===== src/rtl/mux_pipe_skid.sv =====
// mux_pipe_skid: registered valid/ready pipeline stage with a one-entry skid
// buffer, placed directly after the mux2 select stage.
// IN_READY decodes only from registered state, so there is no combinational
// path from OUT_READY back to the upstream stage.
// Optional feature macro: MUX_PIPE_SKID_STALL_COUNT_EN adds a 16-bit
// saturating STALL_COUNT output.
//
// state | meaning
// EMPTY | nothing held
// BUSY  | main register valid
// FULL  | main and skid registers both valid

module mux_pipe_skid #(
   parameter int n = 32
) (
   input  logic         CLOCK,
   input  logic         RESET_N,
   input  logic [n-1:0] D,
   input  logic         IN_VALID,
   output logic         IN_READY,
   input  logic         FLUSH,
   output logic [n-1:0] Q,
   output logic         OUT_VALID,
   input  logic         OUT_READY
`ifdef MUX_PIPE_SKID_STALL_COUNT_EN
   ,
   output logic [15:0]  STALL_COUNT
`endif
);

   typedef enum logic [1:0] {
      EMPTY = 2'd0,
      BUSY  = 2'd1,
      FULL  = 2'd2
   } state_t;

   state_t         state_q, state_d;
   logic [n-1:0]   main_q, main_d;
   logic [n-1:0]   skid_q, skid_d;
   logic           in_fire, out_fire;

   assign OUT_VALID = (state_q != EMPTY);
   assign IN_READY  = (state_q != FULL);
   assign Q         = main_q;
   assign in_fire   = IN_VALID & IN_READY;
   assign out_fire  = OUT_VALID & OUT_READY;

   // Next-state and data-path steering; FLUSH empties the stage and drops
   // any word accepted in the same cycle, leaving the data registers as-is.
   always_comb begin
      state_d = state_q;
      main_d  = main_q;
      skid_d  = skid_q;
      if (FLUSH) begin
         state_d = EMPTY;
      end else begin
         unique case (state_q)
            EMPTY: begin
               if (in_fire) begin
                  main_d  = D;
                  state_d = BUSY;
               end
            end
            BUSY: begin
               if (in_fire && out_fire) begin
                  main_d = D;
               end else if (in_fire) begin
                  skid_d  = D;
                  state_d = FULL;
               end else if (out_fire) begin
                  state_d = EMPTY;
               end
            end
            FULL: begin
               if (out_fire) begin
                  main_d  = skid_q;
                  state_d = BUSY;
               end
            end
            default: state_d = EMPTY;
         endcase
      end
   end

   // State and data registers.
   always_ff @(posedge CLOCK or negedge RESET_N) begin
      if (!RESET_N) begin
         state_q <= EMPTY;
         main_q  <= '0;
         skid_q  <= '0;
      end else begin
         state_q <= state_d;
         main_q  <= main_d;
         skid_q  <= skid_d;
      end
   end

`ifdef MUX_PIPE_SKID_STALL_COUNT_EN
   logic [15:0] stall_q, stall_d;

   // Stall counter: counts edges with a word held but not taken, saturating.
   always_comb begin
      stall_d = stall_q;
      if (FLUSH) begin
         stall_d = '0;
      end else if (OUT_VALID && !OUT_READY && (stall_q != 16'hFFFF)) begin
         stall_d = stall_q + 16'd1;
      end
   end

   // Stall counter register.
   always_ff @(posedge CLOCK or negedge RESET_N) begin
      if (!RESET_N) begin
         stall_q <= '0;
      end else begin
         stall_q <= stall_d;
      end
   end

   assign STALL_COUNT = stall_q;
`endif

endmodule


===== config.mk =====
export PLATFORM = asap7
export DESIGN_NAME = mux_pipe_skid
export DESIGN_NICKNAME = d
export VERILOG_FILES = /design/src/rtl/mux_pipe_skid.sv
export SDC_FILE = /design/constraint.sdc
export NUM_CORES = 1
export LEC_CHECK = 0
export BUFFER_PORTS_ARGS = -buffer_cell BUFx4_ASAP7_75t_R
export CORE_MARGIN = 1
export CORE_UTILIZATION = 40
export CORNER = WC
export CTS_CLUSTER_DIAMETER = 25
export DETAILED_ROUTE_END_ITERATION = 8
export PLACE_DENSITY_LB_ADDON = 0.2
export SYNTH_ARGS = -nofsm -noshare
export SYNTH_HDL_FRONTEND = slang
export SYNTH_SLANG_ARGS = --single-unit

===== constraint.sdc =====
# times in ps, capacitances in fF
create_clock -name CLOCK -period 520 [get_ports CLOCK]
set_input_delay 26 -clock CLOCK [delete_from_list [all_inputs] [get_ports CLOCK]]
set_output_delay 26 -clock CLOCK [all_outputs]
set_load 2 [all_outputs]

Yosys cells after proc, flatten, opt, wreduce, memory -nomap -nowiden
Cells that the tools add are included.
{ "word_totals": {"reg_bits": 66, "out_inout_bits": 34, "elab_cells": 35} }
{ "op_classes": {"n_eq_ne": 10, "muxes": 11, "n_bitwise": 4, "n_reduce_logical": 7} }
{ "ops": {"columns": ["operator", "count"], "rows": [
  ["2-to-1 mux 32 bit", 3],
  ["case mux 32 bit (3 select lines)", 1],
  ["2-to-1 mux 2 bit", 6],
  ["!= test 3 bit (second input constant)", 3],
  ["!= test 2 bit (second input constant)", 4],
  ["AND reduction 4 bit", 2],
  ["case mux 2 bit (3 select lines)", 1],
  ["AND reduction 5 bit", 1],
  ["!= test 4 bit (second input constant)", 1],
  ["nonzero test 3 bit", 1],
  ["bitwise AND 1 bit", 2],
  ["equality test 2 x 1 -> 1 bit (second input constant)", 1],
  ["equality test 2 bit (second input constant)", 1],
  ["zero test 2 bit", 1],
  ["inverter 1 bit", 2],
  ["nonzero test 2 bit", 1],
  ["logical AND 1 bit", 1]
]} }

Longest topological paths before layout
Gate-level depths: netlist of the first run.
{ "depth": {"ltp_word": 7, "depth_mapped": 6, "depth_no_buf": 4} }

Worst setup path before layout of the first run
Ideal clock, no wire load.
{ "synth_path": {"path_kind": "flip-flop to flip-flop", "from": "reg state_q[1]", "to": "reg main_q[0], in the netlist Q[0]", "setup_time_ps": 34.0, "arrival_ps": 336.0, "required_ps": 486.0, "setup_slack_ps": 150.0, "path_stages_with_launch": 7, "n_path_buf": 2, "synth_period_minus_slack_ps": 370.0, "cell_sequence": "DFFASRHQNx1 > AND2x4 > AO21x1 > BUFx6f > AOI21x1 > BUFx6f > OA21x2"} }
{ "synth_between": {"elab_chain_cells": 5} }
{ "synth_rtl": {"columns": ["item", "line", "rtl"], "rows": [
  ["from (decl)", "37", "state_t state_q, state_d;"],
  ["from (signal assigned)", "92", "state_q <= state_d;"],
  ["!= test 2 bit / nonzero test 2 bit (equally long branches)", "43, 42", null],
  ["bitwise AND 1 bit (on tied branches)", "45, 46", null],
  ["logical AND 1 bit", "65", "if (in_fire && out_fire) begin"],
  ["!= test 2 bit (no source line)", null, null],
  ["AND reduction 5 bit (no source line)", null, null],
  ["to (signal assigned)", "93", "main_q <= main_d;"],
  ["to (decl)", "38", "logic [n-1:0] main_q, main_d;"]
]} }
Several ways; a longest one is shown, not always the timed one.
A chain may end at the register's enable or synchronous reset.

Final worst setup path of the first run
{ "layout_path": {"from": "reg state_q[1]", "to": "reg main_q[23], in the netlist Q[23]"} }
Same word-level chain as after synthesis.

==> metrics.md, run 1 <==
| Metric | Value |
|---|---|
| Outcome | finished, final reports clean |
| CTS max path bufs | 2 |
| Insertion delay to the later sink of the worst-skew pair | about 90 ps |
| Adder-cell share of the synthesized area | 0% |
| First-pass GRT wire length | ~1800 um |
| PnR worst setup slack | a little over 80 ps |
| N_diodes | 0 |
| Critical Path Sink Type | register |
| PnR Total Power | between 300 and 400 uW |
| VDD IR max | 1770 uV |
| Clk root buf | BUFx4 |
| Average wire per standard cell | around 1.7 um |
| # clock sinks | 66 |
| Final wirelength | between 1000 and 1500 um |
| Setup Buffers After CTS | 0 |
| Footprint of the multi-input gates | about 23 sq um |
| Vias in the first global route | roughly 3.8k |
| Filler instances | about 710 |
| Placement Setup Slack | a little under 90 ps |
| First-pass iteration count of the detailed router | 4 |
| Netlist cell types | 18 |
| Maxcap violations | 0 |
| Synth Cell Area | approximately 54 sq um |
| Sequential Area | between 20 and 30 sq um |
| Main area contributors after synthesis | DFFASRHQNx1 46%, AO211x2 14%, AO21x1 11% |
| Final setup violation count | 0 |
| Register area share after synthesis | 45.9% |
| Post-synthesis compound-gate area fraction | 30.9% |
| Critical path class | register to register |
| Leak | ~660 nW |
| Placed cell area | between 60 and 70 sq um |
| Startpoint Class | register |
| Htree depth | 3 |
| Post-Syn Instances | approximately 370 |
| Post-CTS Resized | 0 |
| Layout area overhead | 30.8% |
| Post-route ant nets | 0 |
| Slew margin rel. | about a fifth |
| Violation count after the first detailed-route iteration | 80 |
| Fmax | 2280 MHz |
| Syn Area/Cell | between 0.1 and 0.15 sq um |
| Tcrit/Tclk final | a little over four fifths |
| Power Dens Cells | roughly 5500 mW/mm^2 |
| Largest net degree at the start of global routing | 67 |
| Via density | between 6 and 7 |
| Max-slew violation count | 0 |
| RSZ-0062 raised after global routing | false |
| Num CTS Buffers | 9 |
| Port Buf Inserts | 70 |
| Tightest Pin Transition | between 200 and 300 ps |
| All-Layer GR Usage | under 10% |
| Post-layout util | about 54% |
| DRC viols | 0 |
| Area share of the largest cell type after synthesis | a little under half |
| Minimum clock period | around 440 ps |
| Post-route cell area | a little over 70 sq um |
| XOR/XNOR Fraction of Synth Area | 0% |
| Setup tns final | 0 ps |
| Reg2reg start | state_q[1] |
| Core area | 132 sq um |
| Worst Skew | ~5.5 ps |
| Vias | approximately 4.0k |
| Starting Density | 41.4% |
| Worst-path clk slew | 32 ps |
| Die Footprint | approximately 190 sq um |
| Seq cells post-synth | 66 |
| Critical path startpoint | state_q[1] |
| Die X | approximately 14 um |
| Die height | around 14 um |
| I/O pins | between 70 and 80 |
| Fin. Hold Viols | 0 |
| Hold Crit Class | input pin to async pin |
| Largest family of logic cells by synthesized area | compound AO/OA/AOI/OAI gates |
| TritonCTS clock tree | built |
| Nets | roughly 600 |
| Syn. warnings | 1 |
| CTS Hold Bufs | 36 |
| WP data arrival | 500 ps |
| Crit path max fanout | 22 |
| Share of cells above drive strength 1 | 40.4% |
| Post-synth top area cell | DFFASRHQNx1 |
| GR Overflow Total | 0 |
| Post-synthesis simple-gate area fraction | ~12% |
| Detailed Place HPWL | around 740 um |
| CP required | roughly 580 ps |
| RePlAce Congestion | 0.525 |
| # rows | 42 |
==> stage by stage <==
step	cells	hold WS, ps
after floorplan	438	-2.25
after global placement	574	75.8
after detailed placement	574	76.0
after CTS	626	0.0598
after global routing	648	-0.413
final	648	0.421
==> routing by layer <==
layer / vias to the layer above / wire length [um] / track usage [%]
M1: 1529 / - / -
M2: 2181 / 437 / 17.3
M3: 195 / 531 / 15.0
M4: 45 / 92 / 2.13
M5: 0 / 45 / 3.18
M6: 0 / 0 / 0
M7: - / 0 / 0
==> cell type report <==
type,count,share of cell area [%]
Multi-Input combinational cell,207,32.9
Tie cell,66,4.05
Tap cell,84,3.44
Timing Repair Buffer,141,17.5
Inverter,68,4.19
Sequential cell,66,35.1
Clock buffer,16,2.80
==> registers in the layout, indices dropped and copies added (netlist names) <==
name	cells
Q	32
skid_q	32
state_q	2
==> logic make-up (layout without fill, tap and decap cells) <==
logic type	count (synthesis)	count (layout)
AO/OA/AOI/OAI	133	133
buffers and inverters	99	225
flip-flops	66	66
other	1	66
AND/OR/NAND/NOR	74	74
==> worst max-delay path: stages (launching register included) <==
cell and delay [ps]:
DFFASRHQNx1 120, INVx2 32, AO21x2 41, BUFx2 98, AO211x2 81, OA21x2 32
==> power by group <==
group	total [mW]	switching (mW)	leakage, nW	internal [mW]
registers	0.163	0.0157	167	0.147
logic	0.135	0.0586	454	0.0764
clock network	0.0953	0.0405	35.1	0.0548
==> cells in the mapped netlist <==
cell,number
AND2x2,3
AND2x4,1
AND3x1,34
AO211x2,32
AO21x1,66
AO22x1,1
AOI21x1,1
BUFx2,15
BUFx3,8
BUFx6f,8
DFFASRHQNx1,66
INVx1,67
INVx2,1
NAND2x1,2
NOR2x1,33
NOR3x1,1
OA21x2,33
TIEHIx1,1
==> placed cells by master, fill, tap and decap left out <==
| cell | netlist | layout |
|---|---|---|
| BUFx6f | 8 | 1 |
| AND3x1 | 34 | 34 |
| OA21x2 | 33 | 33 |
| BUFx2 | 15 | 70 |
| BUFx10 | 0 | 2 |
| DFFASRHQNx1 | 66 | 66 |
| NOR2x1 | 33 | 33 |
| AO211x2 | 32 | 32 |
| NAND2x1 | 2 | 2 |
| AOI21x1 | 1 | 1 |
| BUFx5 | 0 | 1 |
| AO22x1 | 1 | 1 |
| NOR3x1 | 1 | 1 |
| BUFx4 | 0 | 79 |
| AO21x2 | 0 | 1 |
| AND2x2 | 3 | 3 |
| BUFx8 | 0 | 3 |
| BUFx3 | 8 | 1 |
| TIEHIx1 | 1 | 66 |
| INVx1 | 67 | 67 |
| INVx2 | 1 | 1 |
| AO21x1 | 66 | 65 |
| AND2x4 | 1 | 1 |
==> worst paths after layout <==
kind                               to  slack (ps)  cells after the start
setup / recovery                Q[23]          81                      5
hold reg to reg            skid_q[21]         113                      2
min in group CLOCK         skid_q[30]           4                      3
setup reg to reg                Q[23]          81                      5
max in group asynchronous       Q[21]         448                      2
hold / removal             skid_q[31]         0.4                      2
Power figures use the tool's default switching activity.
==> run 2, diff against run 1 <==
==> constraint.sdc (replaced) <==
# times in ps, capacitances in fF
create_clock -name CLOCK -period 360 [get_ports CLOCK]
set_input_delay 18 -clock CLOCK [delete_from_list [all_inputs] [get_ports CLOCK]]
set_output_delay 18 -clock CLOCK [all_outputs]
set_load 2 [all_outputs]
==> metrics.md, run 2 (synthesis results as in run 1) <==
| Metric | Value |
|---|---|
| Outcome | finished with violations |
| Violated checks | negative hold slack |
| Dpl cells | between 500 and 600 |
| First-pass GRT wire length | ~1900 um |
| Commonest non-fill, non-tap cell in the layout | BUFx2 |
| CTS max path bufs | 2 |
| WP data arrival | ~420 ps |
| First-pass iteration count of the detailed router | 3 |
| Critical Path Sink Type | register |
| Average wire per standard cell | 1.73 um |
| Core area | around 130 sq um |
| Slew margin rel. | approximately a fifth |
| Die Footprint | approximately 190 sq um |
| Tcrit/Tclk final | between 90% and 100% |
| Final setup violation count | 0 |
| Hold Crit Class | input pin to async pin |
| Via density | approximately 6.1 |
| VDD IR max | about 2400 uV |
| Htree depth | 3 |
| M4 Resource Use GR | 2.63% |
| CP required | 420 ps |
| Num CTS Buffers | 9 |
| I/O pins | between 70 and 80 |
| RePlAce Congestion | roughly 0.52 |
| R2R setup slack | between 4 and 5 ps |
| Startpoint Class | register |
| Nets | 623 |
| Vias in the first global route | just under 4k |
| DRC viols | 0 |
| Leak | roughly 730 nW |
| Power Dens Cells | 7380 mW/mm^2 |
| Violation count after the first detailed-route iteration | 45 |
| M3 GRT Util | 16.1% |
| Filler instances | around 700 |
| # clock sinks | 66 |
| Vias | 4087 |
| Largest net degree at the start of global routing | 67 |
| Fin. Hold Viols | 1 |
| GR M2 Demand/Resource | between 10% and 20% |
| Detailed Place HPWL | 766 um |
| GRT busiest layer | M2 |
| Final wirelength | 1160 um |
| Crit path max fanout | 11 |
| Minimum clock period | about 360 ps |
| Layout area overhead | 35.6% |
| RSZ-0062 raised after global routing | true |
| Critical path class | register to register |
| N_diodes | 0 |
| Tightest Pin Transition | ~260 ps |
| Clk root buf | BUFx4 |
| Share of cells above drive strength 1 | 43.4% |
| Worst-path clk slew | around 30 ps |
| Port Buf Inserts | 70 |
| Worst Skew | between 4 and 5 ps |
| Max-slew violation count | 0 |
| Fmax | about 2800 MHz |
| Insertion delay to the later sink of the worst-skew pair | 90 ps |
| Placed cell area | about 66 sq um |
| Die height | around 14 um |
| Post-Layout Cell Count | approximately 670 |
| All-Layer GR Usage | 8.07% |
| Post-route ant nets | 0 |
| TritonCTS clock tree | built |
| Commonest non-fill, non-tap cells in the layout | 82 x BUFx2, 78 x BUFx4, 67 x INVx1 |
| Post-layout util | between 50% and 60% |
| # rows | 42 |
| Post-route cell area | around 74 sq um |
| Die X | 13.7 um |
| WHS | -3.18 ps |
| Starting Density | about 41% |
| GR Overflow Total | 0 |
| Maxcap violations | 0 |
run 2: worst paths after layout:
| path | to | cells past startpoint | from |
|---|---|---|---|
| setup / recovery | Q[21] | 5 | state_q[1] |
| hold / removal | skid_q[0] | 2 | RESET_N |
| setup reg to reg | Q[21] | 5 | state_q[1] |
| hold reg to reg | skid_q[21] | 2 | skid_q[21] |
| max in group asynchronous | Q[11] | 2 | RESET_N |
| min in group CLOCK | state_q[1] | 4 | OUT_READY |
run 2: area by class of cell:
| class | count | area [sq um] | area share, % |
|---|---|---|---|
| well taps | 84 | 2.45 | 3.32 |
| repair buffers | 168 | 15.5 | 21.0 |
| tie cells | 66 | 2.89 | 3.91 |
| multi-input cells | 207 | 23.6 | 31.9 |
| flip-flops and latches | 66 | 25.0 | 33.9 |
| inverters | 68 | 2.99 | 4.05 |
| clock buffers | 13 | 1.41 | 1.92 |
run 2: what timing repair did:
action / in CTS / in global routing
gates resized for setup: 8 / 16
pin swaps: 0 / 1
endpoints found under the setup margin: 29 / 49
hold buffers: 68 / 0
cloned: 1 / 1
hold endpoints to repair: 104 / 0
setup buffers: 5 / 1
run 2: metrics by stage:
step / total power, mW / TNS [ps] / setup slack, ps
floorplan: 0.373 / -220 / -7.33
global placement: 0.427 / -66.0 / -6.41
detailed placement: 0.429 / -158 / -15.6
CTS: 0.548 / -6.30 / -6.30
global route: 0.566 / -8.59 / -5.45
finish: 0.545 / 0 / 4.05
run 2: power by group:
group          switching, mW  internal (mW)  leakage, nW  total (mW)
Sequential            0.0226          0.212          167       0.235
Combinational         0.0864          0.115          545       0.202
Clock                 0.0540         0.0538         23.3       0.108
Total                  0.163          0.381          735       0.545
run 2: critical path, cell delays in order (launching register included):
cell and delay [ps]:
DFFASRHQNx1 106, AND2x4 43, AND3x2 60, BUFx6f 43
AO211x2 40, OA21x2 32
run 2: layer usage:
metal / wire length [um] / part of all wire, % / up-vias
M7: 0 / 0 / -
M6: 0 / 0 / 0
M5: 43 / 3.7 / 0
M4: 107 / 9.2 / 53
M3: 572 / 49 / 239
M2: 437 / 38 / 2215
M1: - / - / 1580
==> run 3, diff against run 2 <==
==> constraint.sdc (replaced) <==
# times in ps, capacitances in fF
create_clock -name CLOCK -period 360 [get_ports CLOCK]
set_input_delay 72 -clock CLOCK [delete_from_list [all_inputs] [get_ports CLOCK]]
set_output_delay 72 -clock CLOCK [all_outputs]
set_load 2 [all_outputs]
==> metrics.md, run 3 (synthesis results as in run 1) <==
| Metric | Value |
|---|---|
| Share of cells above drive strength 1 | a little over two fifths |
| Layout area overhead | 35.9% |
| I/O pins | between 70 and 80 |
| Maxcap violations | 0 |
| Hold Crit Class | input pin to register |
| M2 WL | 447 um |
| PnR worst setup slack | -25.8 ps |
| Startpoint Class | register |
| RSZ-0062 raised after global routing | true |
| VDD IR max | 2370 uV |
| Violated checks | negative setup slack |
| # clock sinks | 66 |
| GR Overflow Total | 0 |
| First-pass iteration count of the detailed router | 3 |
| Minimum clock period | between 300 and 400 ps |
| Worst-path clk slew | 33 ps |
| N_diodes | 0 |
| Top Metal Used | M5 |
| DRC viols | 0 |
| Pint | 413 uW |
| Leak | around 800 nW |
| Post-route ant nets | 0 |
| DR WL M4 | ~100 um |
| Insertion delay to the later sink of the worst-skew pair | 89 ps |
| Worst Skew | 5.45 ps |
| Starting Density | 41.4% |
| Post-layout util | 56.2% |
| Port Buf Inserts | 70 |
| Vias | around 3.9k |
| Via density | 6.23 |
| Setup tns final | -1073 ps |
| Fmax | about 2600 MHz |
| CTS max path bufs | 2 |
| Detailed Place HPWL | between 700 and 800 um |
| WP data arrival | ~310 ps |
| Tcrit/Tclk final | 107% |
| Logic pwr share | between 30 and 40% |
| Core area | 132 sq um |
| Filler instances | between 600 and 700 |
| Tightest Pin Transition | 258 ps |
| Commonest non-fill, non-tap cells in the layout | 77 x BUFx4, 67 x INVx1, 66 x DFFASRHQNx1, 66 x TIEHIx1, 65 x AO21x1 |
| Post-route cell area | 74.0 sq um |
| Clk root buf | BUFx4 |
| Footprint of the multi-input gates | ~25 sq um |
| # rows | 42 |
| Nets | approximately 570 |
| Placed cell area | approximately 66 sq um |
| Switching Share | between 20% and 30% |
| Net Sw Power | about 170 uW |
| Commonest non-fill, non-tap cell in the layout | BUFx4 |
| First-pass GRT wire length | approximately 1800 um |
| Final wirelength | approximately 1200 um |
| Sequential Area | roughly 25 sq um |
| Die Footprint | approximately 190 sq um |
| WHS | 22.2 ps |
| Clk network pwr share | 23.2% |
| Outcome | finished with violations |
| CP required | approximately 290 ps |
| Sequential Power Share | about two fifths |
| Crit path max fanout | 2 |
| Violation count after the first detailed-route iteration | a little over 60 |
| Die height | 13.7 um |
| Die X | approximately 14 um |
| RePlAce Congestion | 0.516 |
| Final setup violation count | 66 |
| TritonCTS clock tree | built |
| Average wire per standard cell | between 1.5 and 2 um |
| Vias in the first global route | roughly 3.7k |
| All-Layer GR Usage | 7.82% |
| Fin. Hold Viols | 0 |
| Largest net degree at the start of global routing | 67 |
| Critical Path Sink Type | output pin |
| Num CTS Buffers | 9 |
| Placement Setup Slack | -1.35 ps |
| Critical path class | register to output pin |
| Slew margin rel. | between 10% and 20% |
| Max-slew violation count | 0 |
| Power Dens Cells | approximately 8000 mW/mm^2 |
| CTS Hold Bufs | 0 |
| DR WL M3 | between 500 and 600 um |
| Htree depth | 3 |
run 3: worst max-delay path, cell delays in order, from the launching register on:
cell         delay, ps
DFFASRHQNx1        102
INVx2               24
BUFx6f              29
NAND2x2             13
BUFx6f              30
BUFx6f              26
run 3: power by group through the flow:
stage / clock network [mW] / registers (mW) / logic [mW]
after floorplan: 0 / 0.236 / 0.137
after global placement: 0 / 0.239 / 0.189
after detailed placement: 0 / 0.239 / 0.190
after CTS: 0.138 / 0.235 / 0.200
after global routing: 0.144 / 0.243 / 0.220
final: 0.136 / 0.240 / 0.209
run 3: layout make-up:
type | count | share of cell area, %
Sequential cell | 66 | 33.8
Multi-Input combinational cell | 207 | 33.6
Tie cell | 66 | 3.90
Clock buffer | 15 | 2.64
Timing Repair Buffer | 116 | 18.7
Tap cell | 84 | 3.31
Inverter | 68 | 4.04
run 3: per-stage QoR:
stage                     power, mW  std cells
final                         0.586        622
after global routing          0.606        622
after CTS                     0.574        615
after detailed placement      0.430        582
after global placement        0.427        582
after floorplan               0.373        438
run 3: final timing paths:
path	startpoint	end	slack, ps	cells after the start
max	state_q[1]	IN_READY	-26	5
min	D[29]	skid_q[29]	22	2
max reg2reg	state_q[1]	Q[2]	-24	7
min reg2reg	skid_q[23]	skid_q[23]	111	2
max in group asynchronous	RESET_N	Q[13]	266	1
min in group asynchronous	RESET_N	skid_q[0]	23	1
run 3: timing repair:
| action | 4_1_cts | 5_1_grt |
|---|---|---|
| pin swaps | 1 | 3 |
| setup buffers | 12 | 2 |
| cloned | 6 | 5 |
| gates resized for setup | 41 | 43 |
| endpoints found under the setup margin | 32 | 67 |
run 3: routing by layer:
layer  global-route usage (%)  up-vias
M6                          0        0
M3                       15.9      223
M5                       2.80        0
M4                       2.55       52
M7                          0        -
M1                          -     1478
M2                       17.2     2120
